===== config.mk =====
export PLATFORM = asap7
export DESIGN_NAME = radio_pll_sequencer
export DESIGN_NICKNAME = d
export VERILOG_FILES = /design/src/rtl/radio_pll_sequencer.sv
export SDC_FILE = /design/constraint.sdc
export NUM_CORES = 1
export LEC_CHECK = 0
export ABC_AREA = 1
export BUFFER_PORTS_ARGS = -buffer_cell BUFx2_ASAP7_75t_R
export CORE_ASPECT_RATIO = 1.1
export CORE_MARGIN = 3
export CORE_UTILIZATION = 56
export CORNER = BC
export CTS_BUF_LIST = BUFx16f_ASAP7_75t_R
export CTS_CLUSTER_DIAMETER = 8
export CTS_CLUSTER_SIZE = 16
export DETAILED_ROUTE_END_ITERATION = 8
export PLACE_DENSITY = 0.77
export SYNTH_ARGS = -nofsm -noshare
export SYNTH_HDL_FRONTEND = slang
export SYNTH_SLANG_ARGS = --single-unit

===== constraint.sdc =====
# times in ps, capacitances in fF
create_clock -name clk -period 350 [get_ports clk]
set_input_delay 35 -clock clk [delete_from_list [all_inputs] [get_ports clk]]
set_output_delay 35 -clock clk [all_outputs]
set_load 5 [all_outputs]

===== src/rtl/radio_pll_sequencer.sv =====
// radio_pll_sequencer: sequences PLL power-up and settle, RX/TX chain turnaround
// and PLL ramp-down for the radio front end.
module radio_pll_sequencer #(
    parameter int SIZE_T_ARSTFS = 8,
    parameter int PRESCALE      = 16,
    parameter int TURNAROUND    = 4,
    parameter int RAMPDOWN      = 8
) (
    input  logic                     clk,
    input  logic                     rstN,
    input  logic                     radioEnable,
    input  logic                     radioRxEn,
    input  logic [SIZE_T_ARSTFS-1:0] tArstFs,
    output logic                     pllEnable,
    output logic                     pllSettled,
    output logic                     rxChainEn,
    output logic                     txChainEn,
    output logic                     busy
);
    localparam int SETTLE_W = $clog2((2 ** SIZE_T_ARSTFS) * PRESCALE + 1);
    localparam int DLY_MAX  = (TURNAROUND > RAMPDOWN) ? TURNAROUND : RAMPDOWN;
    localparam int DLY_W    = $clog2(DLY_MAX + 1);
    localparam int CW       = (SETTLE_W > DLY_W) ? SETTLE_W : DLY_W;
    localparam logic [CW-1:0] TURN_LD = CW'(TURNAROUND - 1);
    localparam logic [CW-1:0] RAMP_LD = CW'(RAMPDOWN - 1);

    typedef enum logic [2:0] {IDLE, PLL_UP, SETTLED, TURN, RAMP_DOWN} state_t;

    state_t        r_state;
    logic [CW-1:0] r_cnt;
    logic          r_rdy;
    logic          r_rx;
    logic          r_pll_en;
    logic          r_settled;
    logic          r_rx_en;
    logic          r_tx_en;
    logic          r_busy;
    logic [CW-1:0] w_settle_ld;
    logic          w_drop;

    assign w_settle_ld = CW'((32'(tArstFs) + 32'd1) * 32'(PRESCALE) - 32'd1);
    assign w_drop      = !radioEnable && (r_state == PLL_UP || r_state == SETTLED || r_state == TURN);

    assign pllEnable  = r_pll_en;
    assign pllSettled = r_settled;
    assign rxChainEn  = r_rx_en;
    assign txChainEn  = r_tx_en;
    assign busy       = r_busy;

    // r_rdy holds the FSM for one edge after reset release so no transition
    // can happen on the first edge.
    always_ff @(posedge clk or negedge rstN) begin
        if (!rstN) begin
            r_state   <= IDLE;
            r_cnt     <= '0;
            r_rdy     <= 1'b0;
            r_rx      <= 1'b0;
            r_pll_en  <= 1'b0;
            r_settled <= 1'b0;
            r_rx_en   <= 1'b0;
            r_tx_en   <= 1'b0;
            r_busy    <= 1'b0;
        end else begin
            r_rdy <= 1'b1;
            if (r_rdy) begin
                if (w_drop) begin
                    r_state   <= RAMP_DOWN;
                    r_cnt     <= RAMP_LD;
                    r_settled <= 1'b0;
                    r_rx_en   <= 1'b0;
                    r_tx_en   <= 1'b0;
                end else begin
                    case (r_state)
                        IDLE: if (radioEnable) begin
                            r_state  <= PLL_UP;
                            r_cnt    <= w_settle_ld;
                            r_pll_en <= 1'b1;
                            r_busy   <= 1'b1;
                        end
                        PLL_UP, TURN: if (r_cnt == '0) begin
                            r_state   <= SETTLED;
                            r_settled <= 1'b1;
                            r_rx      <= radioRxEn;
                            r_rx_en   <= radioRxEn;
                            r_tx_en   <= !radioRxEn;
                        end else begin
                            r_cnt <= r_cnt - 1'b1;
                        end
                        SETTLED: if (radioRxEn != r_rx) begin
                            r_state <= TURN;
                            r_cnt   <= TURN_LD;
                            r_rx_en <= 1'b0;
                            r_tx_en <= 1'b0;
                        end
                        RAMP_DOWN: if (r_cnt == '0) begin
                            r_state  <= IDLE;
                            r_pll_en <= 1'b0;
                            r_busy   <= 1'b0;
                        end else begin
                            r_cnt <= r_cnt - 1'b1;
                        end
                        default: r_state <= IDLE;
                    endcase
                end
            end
        end
    end
endmodule


; ---- Yosys cells after proc, flatten, opt, wreduce, memory -nomap -nowiden
; Cells that the tools add are included.
[word_totals]
register_bits = 22
inputBits = 12
output_inout_bits = 5
word_cells = 68
[op_classes]
n_addsub = 3
eq_ne = 12
n_mux = 24
bitwise = 1
reduce_logical = 20
[ops]
columns = operator, n
row1 = 13-bit 2-to-1 mux, 4
row2 = 13-bit one-hot mux with 3 select lines, 1
row3 = 13-bit by 1-bit subtractor with 13-bit output (second input constant), 2
row4 = 3-bit 2-to-1 mux, 5
row5 = 5-bit AND reduction, 3
row6 = 13-bit logical NOT, 1
row7 = 3-bit != test (second input constant), 4
row8 = 3-bit one-hot mux with 4 select lines, 1
row9 = 1-bit 2-to-1 mux, 10
row10 = 8-bit by 1-bit adder with 9-bit output (second input constant), 1
row11 = 4-bit AND reduction, 2
row12 = 3-bit by 2-bit == test with 1-bit output (second input constant), 2
row13 = 1-bit one-hot mux with 2 select lines, 3
row14 = 2-bit nonzero test, 3
row15 = 2-bit != test (second input constant), 2
row16 = 4-bit nonzero test, 1
row17 = 3-bit by 1-bit == test with 1-bit output (second input constant), 1
row18 = 3-bit == test (second input constant), 1
row19 = 3-bit logical NOT, 1
row20 = 3-bit by 2-bit != test with 1-bit output (second input constant), 1
row21 = 3-bit AND reduction, 1
row22 = 3-bit nonzero test, 1
row23 = 3-bit OR reduction, 1
row24 = 1-bit logical NOT, 2
row25 = other kinds (5), 6

; ---- Longest topological paths before layout
; Gate-level depths: netlist (run 1).
[depth]
depth_word = 6
mapped_depth = 10
depth_no_buf = 9

; ---- Worst setup path after synthesis (run 1)
; No wires, ideal clock.
[synth_path]
path_kind = reg2reg
from = reg r_state[0]
to = reg r_cnt[10]
setup_ps = 15.0
t_arrival_ps = 199.1
required_time_ps = 335.0
slack_ps = 135.8
path_stages_with_launch = 9
period_less_slack_ps = 214.2
path_cell_list = DFFASRHQNx1 > NAND2x2 > NAND3x1 > BUFx3 > AOI21x1 > NAND2x2 > AOI21x1 > NAND2x1 > NAND2x1
[synth_between]
elab_chain_cells = 6
word_cells_on_any_way = 16
[synth_rtl]
columns = item, line_no
row1 = "start, declared", 29  ; state_t r_state;
row2 = "start signal, assigned", 54  ; r_state <= IDLE;
row3 = "start signal, assigned", 67  ; r_state <= RAMP_DOWN;
row4 = "start signal, assigned", 75  ; r_state <= PLL_UP;
row5 = 3-bit by 1-bit == test with 1-bit output or 3-bit by 2-bit == test with 1-bit output (tied branches), "42, 73"
row6 = 1-bit logical OR (2 in series), 42  ; assign w_drop = !radioEnable && (r_state == PLL_UP || r_state == SETTLED || r_state == TURN);
row7 = 1-bit logical AND, 42
row8 = "3-bit != test (no line), or another cell as far along", n/a
row9 = 5-bit AND reduction (no line), n/a
row10 = "end signal, assigned", 76  ; r_cnt <= w_settle_ld;
row11 = "end signal, assigned", 87  ; r_cnt <= r_cnt - 1'b1;
row12 = "end signal, assigned", 100  ; r_cnt <= r_cnt - 1'b1;
row13 = "end, declared", 30  ; logic [CW-1:0] r_cnt;
; Several ways; a longest one is shown, not always the timed one.
; A chain may end at the register's enable or synchronous reset.

; ---- Worst setup path in the final report (run 1)
[layout_path]
from = reg r_state[0]
to = reg r_cnt[12]
; Same word-level chain as after synthesis.

==> impl_metrics.tcl, run 1 <==
set metrics [dict create \
    status "finished, final reports clean" \
    synth.top_cell.area_share_pct 32.2 \
    synth_cells 196 \
    synth_area_leaders "DFFASRHQNx1 32%, OAI21x1 13%, NAND2x1 9.8%, NAND2x2 8.4%, AOI21x1 5.4%" \
    place.port_buffers 16 \
    initial_utilization_pct 59.8 \
    clockRootBuffer "BUFx16f" \
    synth_cell_type_count 25 \
    synth_comb_area_leader "simple AND/OR/NAND/NOR gates" \
    hold_path_class "in -> async" \
    hold_buffers 0 \
    synth_area_sq_um 25.9 \
    ys_async_sr_fraction_pct 100 \
    place_area_sq_um 28.9 \
    max_slew_margin_pct 69.1 \
    ys_warn_count 1 \
    vias 1594 \
    register_area_sq_um 8.34 \
    setup_viol 0 \
    n_antenna_cell 0 \
    layout.nets 247 \
    synthSimpleGateAreaFrac_pct 31.9 \
    final_common_cell "INVx1" \
    synthXorXnorAreaFrac_pct 4.33 \
    rsz0062_at_grt "no" \
    drtIter0Drc 20 \
    cts_buffers 3 \
    grt_pass1_wl_microns 719 \
    final_util_pct 68.9 \
    maxSlewViolCount 0 \
    track_usage_pct 3.30 \
    num_rows 25 \
    ys_ff_latch 22 \
    die_h_microns 13.1 \
    min_period_over_period_pct 83.6 \
    multi_input_area_sq_um 15.3 \
    fin_cells 284 \
    cp-end-kind "flip-flop" \
    overflow 0 \
    wl_per_cell_microns 1.48 \
    crit_type "reg -> reg" \
    ant_nets 0 \
    dp.final_hpwl_microns 353 \
    cts_setup_buffers 0 \
    postLayoutCellArea_sq_um 29.9 \
    arrival_ps 310 \
    layout-drive-gt1-share_pct 24.8 \
    cp_slowest_cell "DFFASRHQNx1" \
    irDropWorstVdd_mv 5.31 \
    clock_latency_ps 30 \
    cts_buffer_depth 2 \
    synth_compound_area_share_pct 22.8 \
    max_freq_mhz 3420 \
    grt_max_degree 23 \
    grt_pass1_vias 1569 \
    hold_viol_final 0 \
    clkTransAtPathRegs_ps 10 \
    cts_tree "built" \
    worst_pin_slew_ps 98.8 \
    core-area_sq_um 43.4 \
    clock-sinks 22 \
    gp_congestion 0.498 \
    synth_flop_cell "DFFASRHQNx1" \
    crit_required_ps 367 \
    skew_ps 2.04 \
    fill_cells 253 \
    ios 17 \
    htreeDepth 1 \
    power.leakage_nw 15.3 \
    fin_crit_ps 293 \
    dieArea_sq_um 164 \
    cp_cell_sequence "NAND2x2 > NAND3x1 > INVx2 > OAI21x1 > NOR2x1 > OAI21x1 > BUFx3 > OA21x2" \
    area_growth_pct 15.4 \
    fp.dieW_microns 12.5 \
    mostFrequentLayoutCells "32 x INVx1, 30 x OAI21x1, 29 x NAND2x1, 23 x TIEHIx1, 22 x DFFASRHQNx1" \
    avgSynthCellArea_sq_um 0.132 \
    whs_ps 15.4 \
    drt_wl_total_microns 419 \
    synth_seq_area_share_pct 32.2 \
    powerDensity_nw_per_um2 25700 \
    crit_fanout 22 \
    post_cts_resized 0 \
    drv_cap 0 \
    cpPeakStageDelay_ps 59 \
    cp-start-kind "flip-flop" \
    via_per_inst 5.61 \
    finalSetupTns_ps 0 \
    synth_top_area_cell "DFFASRHQNx1" \
    synth_fa_ha_area_share_pct 0 \
    crit_top_cell "OAI21x1" \
    dp_cells 280 \
    drc_errors 0 \
    first_pass_iters 2 \
]
## power breakdown
group	internal, mW	switching (mW)
sequential	0.140	0.0429
clock	0.0792	0.0372
combinational	0.167	0.302
total	0.386	0.382
## state kept, by name, summed over array words and instances, names as in the netlist
register,count
r_state,3
txChainEn,1
rxChainEn,1
r_rdy,1
busy,1
pllSettled,1
r_cnt,13
r_rx,1
## worst max-delay path: cells and delay by family (launching register included)
kind,cells,cell delay (ps)
and+or+nand+nor,3,83
buffers and inverters,2,62
DFF,1,59
AOI/OAI and AO/OA,3,58
## path summary, 6_finish.rpt
check | start | to | slack, ps | cells past startpoint
min in group clk | tArstFs[0] | r_cnt[4]$_DFFE_PN0P_ | 21 | 3
max | r_state[0]$_DFFE_PN0P_ | r_cnt[12]$_DFFE_PN0P_ | 57 | 8
min reg2reg | busy$_DFFE_PN0P_ | busy$_DFFE_PN0P_ | 38 | 1
max in group asynchronous | rstN | busy$_DFFE_PN0P_ | 319 | 1
min | rstN | r_cnt[6]$_DFFE_PN0P_ | 15 | 1
max reg2reg | r_state[0]$_DFFE_PN0P_ | r_cnt[12]$_DFFE_PN0P_ | 57 | 8
## metrics by stage
step	setup WS [ps]	power [mW]
floorplan	136	0.623
finish	57.3	0.768
global route	48.0	0.799
CTS	65.5	0.774
global placement	72.2	0.655
detailed placement	66.7	0.658
## synthesized netlist by cell type (2+ instances only)
cell type	n
NOR2x1	12
BUFx6f	2
NAND2x2	15
OAI21x1	30
INVx2	2
NAND2x1	29
DFFASRHQNx1	22
NAND3x1	3
AO21x1	4
NOR2x2	4
NOR3x1	4
AND2x2	6
AOI22x1	3
AOI21x1	12
XOR2x2	7
INVx1	32
## area by class of cell
| class | instances | share of cell area, % |
|---|---|---|
| sequential | 22 | 27.9 |
| clock buffer | 3 | 3.22 |
| inverter | 34 | 5.07 |
| timing repair buffer | 17 | 4.19 |
| multi-input combinational | 134 | 51.2 |
| clock inverter | 1 | 0.195 |
| tap | 50 | 4.88 |
| tie | 23 | 3.36 |
## cell families after synthesis
kind of cell | count (synthesis)
DFF | 22
and+or+nand+nor | 76
other | 1
xor gates and xnor gates | 7
AOI/OAI and AO/OA | 51
buffers and inverters | 39
## layer usage
| layer | routed length [microns] | global-route usage, % | up-vias | share of wire (%) |
|---|---|---|---|---|
| M7 | 0 | 0 | - | 0 |
| M5 | 15 | 0.987 | 0 | 3.6 |
| M2 | 161 | 7.11 | 864 | 38 |
| M6 | 0 | 0 | 0 | 0 |
| M3 | 214 | 6.66 | 48 | 51 |
| M4 | 28 | 1.16 | 17 | 6.7 |
| M1 | - | - | 665 | - |
Note: power is estimated with default switching activity, not from simulation.
==> run 2: changes to the inputs <==
Clock period 350 ps to 270 ps, I/O delays scaled along.
==> run 2 against run 1 <==
  * Fmax is 20% higher
  * Critical path depth is 1 higher
  * Flip-flop and latch count stayed put
  * Register-to-register slack worse by 30 ps
  * Critical path type unchanged
  * Critical endpoint is now r_cnt[7]$_DFFE_PN0P_
  * Largest cell class unchanged
==> impl_metrics.tcl, run 2 (synthesized netlist as in run 1, its figures left out) <==
set metrics [dict create \
    status "finished, final reports clean" \
    fill_cells 271 \
    setup_viol 0 \
    clockRootBuffer "BUFx16f" \
    dp_slack_ps 30.2 \
    maxSlewViolCount 0 \
    p_switching_mw 0.497 \
    clockPowerShare_pct 15.1 \
    rsz0062_at_grt "no" \
    largest_reg_flops 13 \
    cp_slowest_cell "DFFASRHQNx1" \
    via_per_inst 5.77 \
    crit_buf_inv 2 \
    hold_viol_final 0 \
    gp_congestion 0.499 \
    drtIter0Drc 27 \
    num_rows 25 \
    skew_ps 1.93 \
    area_growth_pct 15.9 \
    max_freq_mhz 4120 \
    first_pass_iters 3 \
    arrival_ps 258 \
    postLayoutCellArea_sq_um 30.0 \
    initial_utilization_pct 59.8 \
    drv_cap 0 \
    fp.dieW_microns 12.5 \
    finalPower_mw 1.00 \
    place.port_buffers 16 \
    clock-sinks 22 \
    final_util_pct 69.3 \
    cp_cell_sequence "NAND2x2 > NAND3x1 > INVx2 > OAI21x1 > NOR2x1 > OAI21x1 > BUFx6f > NAND2x1 > NAND2x1" \
    overflow 0 \
    register_area_sq_um 8.34 \
    max_slew_margin_pct 77.5 \
    p_int_mw 0.503 \
    powerDensity_nw_per_um2 33300 \
    htreeDepth 1 \
    drt_wl_total_microns 419 \
    crit_fanout 22 \
    ant_nets 0 \
    crit_required_ps 285 \
    fin_crit_ps 243 \
    n_antenna_cell 0 \
    hold_path_class "in -> async" \
    irDropWorstVdd_mv 6.68 \
    fin_cells 285 \
    cp-end-kind "flip-flop" \
    wl_per_cell_microns 1.47 \
    cts_tree "built" \
    finalSetupTns_ps 0 \
    dieArea_sq_um 164 \
    cpPeakStageDelay_ps 59 \
    min_period_over_period_pct 90.0 \
    p_comb_share_pct 61.0 \
    cts_buffers 3 \
    reg.largest.list "r_cnt x13, r_state x3" \
    clkTransAtPathRegs_ps 9 \
    layout_setup_ws_ps 27.0 \
    clock_latency_ps 30 \
    layout-drive-gt1-share_pct 25.1 \
    grt_pass1_vias 1588 \
    power.leakage_nw 15.5 \
    cp-start-kind "flip-flop" \
    grt_pass1_wl_microns 707 \
    worst_pin_slew_ps 71.9 \
    dp_cells 281 \
    final_common_cell "INVx1" \
    layout.nets 248 \
    post_cts_resized 0 \
    cts_setup_buffers 0 \
    track_usage_pct 3.32 \
    cts_buffer_depth 2 \
    hold_buffers 0 \
    p_seq_share_pct 23.9 \
    place_area_sq_um 29.0 \
    drc_errors 0 \
    mostFrequentLayoutCells "32 x INVx1, 30 x OAI21x1, 29 x NAND2x1, 23 x TIEHIx1, 22 x DFFASRHQNx1" \
    critPathTopFamily "simple AND/OR/NAND/NOR gates" \
    ios 17 \
    netSwitchingFraction_pct 49.7 \
    crit_type "reg -> reg" \
    vias 1644 \
    dp.final_hpwl_microns 352 \
    grt_max_degree 23 \
    largest_register "r_cnt" \
    die_h_microns 13.1 \
    multi_input_area_sq_um 15.3 \
    core-area_sq_um 43.4 \
    whs_ps 6.44 \
]
## run 2: metal layers
layer | vias to the layer above | wire (microns) | GRT usage (%)
M7 | - | 0 | 0
M6 | 0 | 0 | 0
M5 | 0 | 21 | 1.47
M4 | 20 | 30 | 1.31
M3 | 57 | 206 | 6.46
M2 | 900 | 160 | 6.88
M1 | 667 | - | -
## run 2: cell type report
class | instances | area share (%)
clock inverter | 1 | 0.194
sequential | 22 | 27.8
timing repair buffer | 18 | 4.66
clock buffer | 3 | 3.20
multi-input combinational | 134 | 50.9
inverter | 34 | 5.05
tie | 23 | 3.35
tap | 50 | 4.85
## run 2: power by group through the flow
stage / logic [mW] / clock network (mW) / registers [mW]
after CTS: 0.614 / 0.152 / 0.239
after global routing: 0.642 / 0.157 / 0.242
after floorplan: 0.578 / 0 / 0.230
after global placement: 0.611 / 0 / 0.240
final: 0.610 / 0.151 / 0.239
after detailed placement: 0.614 / 0 / 0.241
## run 2: final timing paths
| path | start | end | slack, ps | cells after the start |
|---|---|---|---|---|
| max | r_state[0]$_DFFE_PN0P_ | r_cnt[7]$_DFFE_PN0P_ | 27 | 9 |
| min reg2reg | busy$_DFFE_PN0P_ | busy$_DFFE_PN0P_ | 39 | 1 |
| min in group clk | tArstFs[2] | r_cnt[6]$_DFFE_PN0P_ | 13 | 3 |
| max reg2reg | r_state[0]$_DFFE_PN0P_ | r_cnt[7]$_DFFE_PN0P_ | 27 | 9 |
| max in group asynchronous | rstN | r_cnt[8]$_DFFE_PN0P_ | 248 | 1 |
| min | rstN | r_cnt[7]$_DFFE_PN0P_ | 6 | 1 |
## run 2: worst register-to-register path: stages (launching register included)
cell and delay (ps):
DFFASRHQNx1 59, NAND2x2 19, NAND3x1 35, INVx2 17
OAI21x1 20, NOR2x1 13, OAI21x1 8, BUFx6f 30
NAND2x1 15, NAND2x1 11
==> run 3: changes to the inputs <==
Settings changed: ABC_AREA 1 to unset, CELL_PAD_IN_SITES_DETAIL_PLACEMENT set to 0, CELL_PAD_IN_SITES_GLOBAL_PLACEMENT set to 1, CORE_UTILIZATION 56 to 47, HOLD_SLACK_MARGIN set to 2.0, PLACE_DENSITY 0.77 to unset, PLACE_DENSITY_LB_ADDON set to 0.1.
==> run 3 against run 2 <==
  * Setup slack better by 14 ps
  * Critical path depth down 4
  * Cell area shrank 14%
  * Clock power hardly changed
  * Routed wire length grew 17%
  * Combinational power shrank 53%
  * Sequential power down 7%
  * Worst hold slack gained 2.4 ps
  * Power down 34%
  * Via count grew 2.6%
  * Synthesized area is 14% lower
  * Clock skew is 0.62 ps higher
  * Largest power group unchanged
==> impl_metrics.tcl, run 3 <==
set metrics [dict create \
    finalPower_mw 0.659 \
    grt_pass1_vias 1556 \
    layout_setup_ws_ps 41.3 \
    place.port_buffers 16 \
    overflow 0 \
    clockRootBuffer "BUFx16f" \
    layout.nets 209 \
    n_antenna_cell 0 \
    mostFrequentLayoutCells "24 x INVx1, 23 x TIEHIx1, 22 x DFFASRHQNx1, 16 x BUFx2, 11 x AND3x1" \
    dp_slack_ps 43.6 \
    clock-sinks 22 \
    cts_setup_buffers 0 \
    fp.dieW_microns 12.5 \
    grt_max_degree 23 \
    crit_buf_inv 0 \
    power.leakage_nw 13.2 \
    num_rows 25 \
    rsz0062_at_grt "no" \
    post_cts_resized 0 \
    dieArea_sq_um 166 \
    drtIter0Drc 28 \
    synth_area_leaders "DFFASRHQNx1 38%, AO32x1 4.7%, INVx1 4.7%, AND3x1 4.3%, AO21x1 3.9%" \
    max_freq_mhz 4370 \
    cp_cell_sequence "AND3x1 > AO21x1 > OR3x2 > OR5x1 > AO32x1" \
    vias 1687 \
    layout-drive-gt1-share_pct 25.5 \
    synth_area_sq_um 22.2 \
    powerDensity_nw_per_um2 25500 \
    skew_ps 2.54 \
    min_period_over_period_pct 84.7 \
    hold_viol_final 0 \
    r2r-start "r_state[2]$_DFFE_PN0P_" \
    ant_nets 0 \
    area_growth_pct 16.8 \
    maxSlewViolCount 0 \
    cts_buffers 3 \
    htreeDepth 1 \
    wl_m2_microns 187 \
    worst_pin_slew_ps 72.3 \
    core-area_sq_um 43.7 \
    reg.largest.list "r_cnt x13, r_state x3" \
    cts_tree "built" \
    ff2ff_setup_slack_ps 41 \
    drc_errors 0 \
    irDropWorstVdd_mv 6.87 \
    ios 17 \
    crit_required_ps 296 \
    clock_latency_ps 30 \
    max_slew_margin_pct 77.4 \
    cp_slowest_cell "DFFASRHQNx1" \
    gp_congestion 0.498 \
    drv_cap 0 \
    synth_common_cells "24 x INVx1, 22 x DFFASRHQNx1, 11 x AND3x1, 10 x AO21x1, 9 x AO32x1" \
    track_usage_pct 3.53 \
    final_common_cell "INVx1" \
    via_per_inst 6.86 \
    synth_cells 163 \
    arrival_ps 254 \
    crit_fanout 11 \
    setup_viol 0 \
    clkTransAtPathRegs_ps 10 \
    synth.most_common_cell "INVx1" \
    cpPeakStageDelay_ps 66 \
    reg2reg_to "r_cnt[8]$_DFFE_PN0P_" \
    cts_buffer_depth 2 \
    cp-start-kind "flip-flop" \
    route.m3.wl_microns 243 \
    synth_top_area_cell "DFFASRHQNx1" \
    critPathTopFamily "simple AND/OR/NAND/NOR gates" \
    ys_ff_latch 22 \
    status "finished, final reports clean" \
    finalSetupTns_ps 0 \
    synth_flop_cell "DFFASRHQNx1" \
    first_pass_iters 3 \
    largest_reg_flops 13 \
    ys_async_sr_fraction_pct 100 \
    crit_type "reg -> reg" \
    largest_register "r_cnt" \
    grt_pass1_wl_microns 787 \
    wl_per_cell_microns 2.00 \
    ys_warn_count 1 \
    drt_wl_total_microns 491 \
    dp.final_hpwl_microns 387 \
    synth.top_cell.area_share_pct 37.6 \
    die_h_microns 13.2 \
    avgSynthCellArea_sq_um 0.136 \
    hold_path_class "in -> async" \
    synth_seq_area_share_pct 37.6 \
    cp-end-kind "flip-flop" \
    fin_crit_ps 229 \
    reg2reg_depth 5 \
    synth_cell_type_count 39 \
    initial_utilization_pct 50.7 \
    hold_buffers 0 \
    wl_m4_microns 45 \
]
## run 3: cell types whose count changed in the layout (fill, tap and decap cells not counted), moves of 7 or more
| cell | change |
|---|---|
| AND3x1 | +10 |
| INVx1 | -8 |
| NAND2x2 | -15 |
| AO32x1 | +9 |
| NOR2x1 | -7 |
| OAI21x1 | -29 |
| OR3x1 | +7 |
| NAND2x1 | -23 |
## run 3: cells by family after synthesis
| family | Yosys count | synth area share [%] |
|---|---|---|
| buffers and inverters | 33 | 8.74 |
| xor gates and xnor gates | 2 | 1.45 |
| DFF | 22 | 37.6 |
| and+or+nand+nor | 60 | 27.9 |
| AOI/OAI and AO/OA | 45 | 24.1 |
| other | 1 | 0.197 |
## run 3: how the worst max path moves through the flow
stage	from	end	slack (ps)	depth (start not counted)
finish	r_state[2]$_DFFE_PN0P_	r_cnt[8]$_DFFE_PN0P_	41	5
global route	r_state[2]$_DFFE_PN0P_	r_cnt[8]$_DFFE_PN0P_	37	5
CTS	r_state[2]$_DFFE_PN0P_	r_cnt[10]$_DFFE_PN0P_	42	5
detailed placement	r_state[2]$_DFFE_PN0P_	r_cnt[10]$_DFFE_PN0P_	44	5
global placement	r_state[2]$_DFFE_PN0P_	r_cnt[10]$_DFFE_PN0P_	47	5
floorplan	r_cnt[0]$_DFFE_PN0P_	r_cnt[10]$_DFFE_PN0P_	69	6
## run 3: worst register-to-register path, delay by kind of cell, from the launching register on
kind	cells	stage delay, ps
simple gates	3	108
compound gates	2	52
flops	1	66
## run 3: power breakdown
| group | switching [mW] | internal [mW] | total, mW |
|---|---|---|---|
| combinational | 0.162 | 0.123 | 0.286 |
| clock | 0.0476 | 0.103 | 0.150 |
| sequential | 0.0608 | 0.163 | 0.223 |
| total | 0.271 | 0.389 | 0.659 |
## run 3: per-layer routing
| layer | track usage [%] | part of all wire [%] | vias up |
|---|---|---|---|
| M5 | 0.982 | 2.9 | 0 |
| M2 | 7.54 | 38 | 938 |
| M6 | 0 | 0 | 0 |
| M3 | 7.03 | 49 | 104 |
| M7 | 0 | 0 | - |
| M4 | 1.45 | 9.2 | 11 |
| M1 | - | - | 634 |
## run 3: layout make-up
type | instances | area (sq um)
Fill cell | 239 | 17.8
Timing Repair Buffer | 16 | 1.17
Tie cell | 23 | 1.01
Multi-Input combinational cell | 107 | 11.9
Clock inverter | 1 | 0.0583
Clock buffer | 3 | 0.962
Sequential cell | 22 | 8.34
Inverter | 24 | 1.05
Tap cell | 50 | 1.46
## run 3: metrics by stage
stage	instances	area, sq um	utilization [%]	hold WS [ps]
after CTS	246	25.9	59.2	8.96
after floorplan	185	23.1	-	10.1
after global routing	246	25.9	59.2	9.50
after detailed placement	242	24.9	56.9	38.7
final	246	25.9	59.2	8.83
after global placement	242	24.9	56.9	38.5
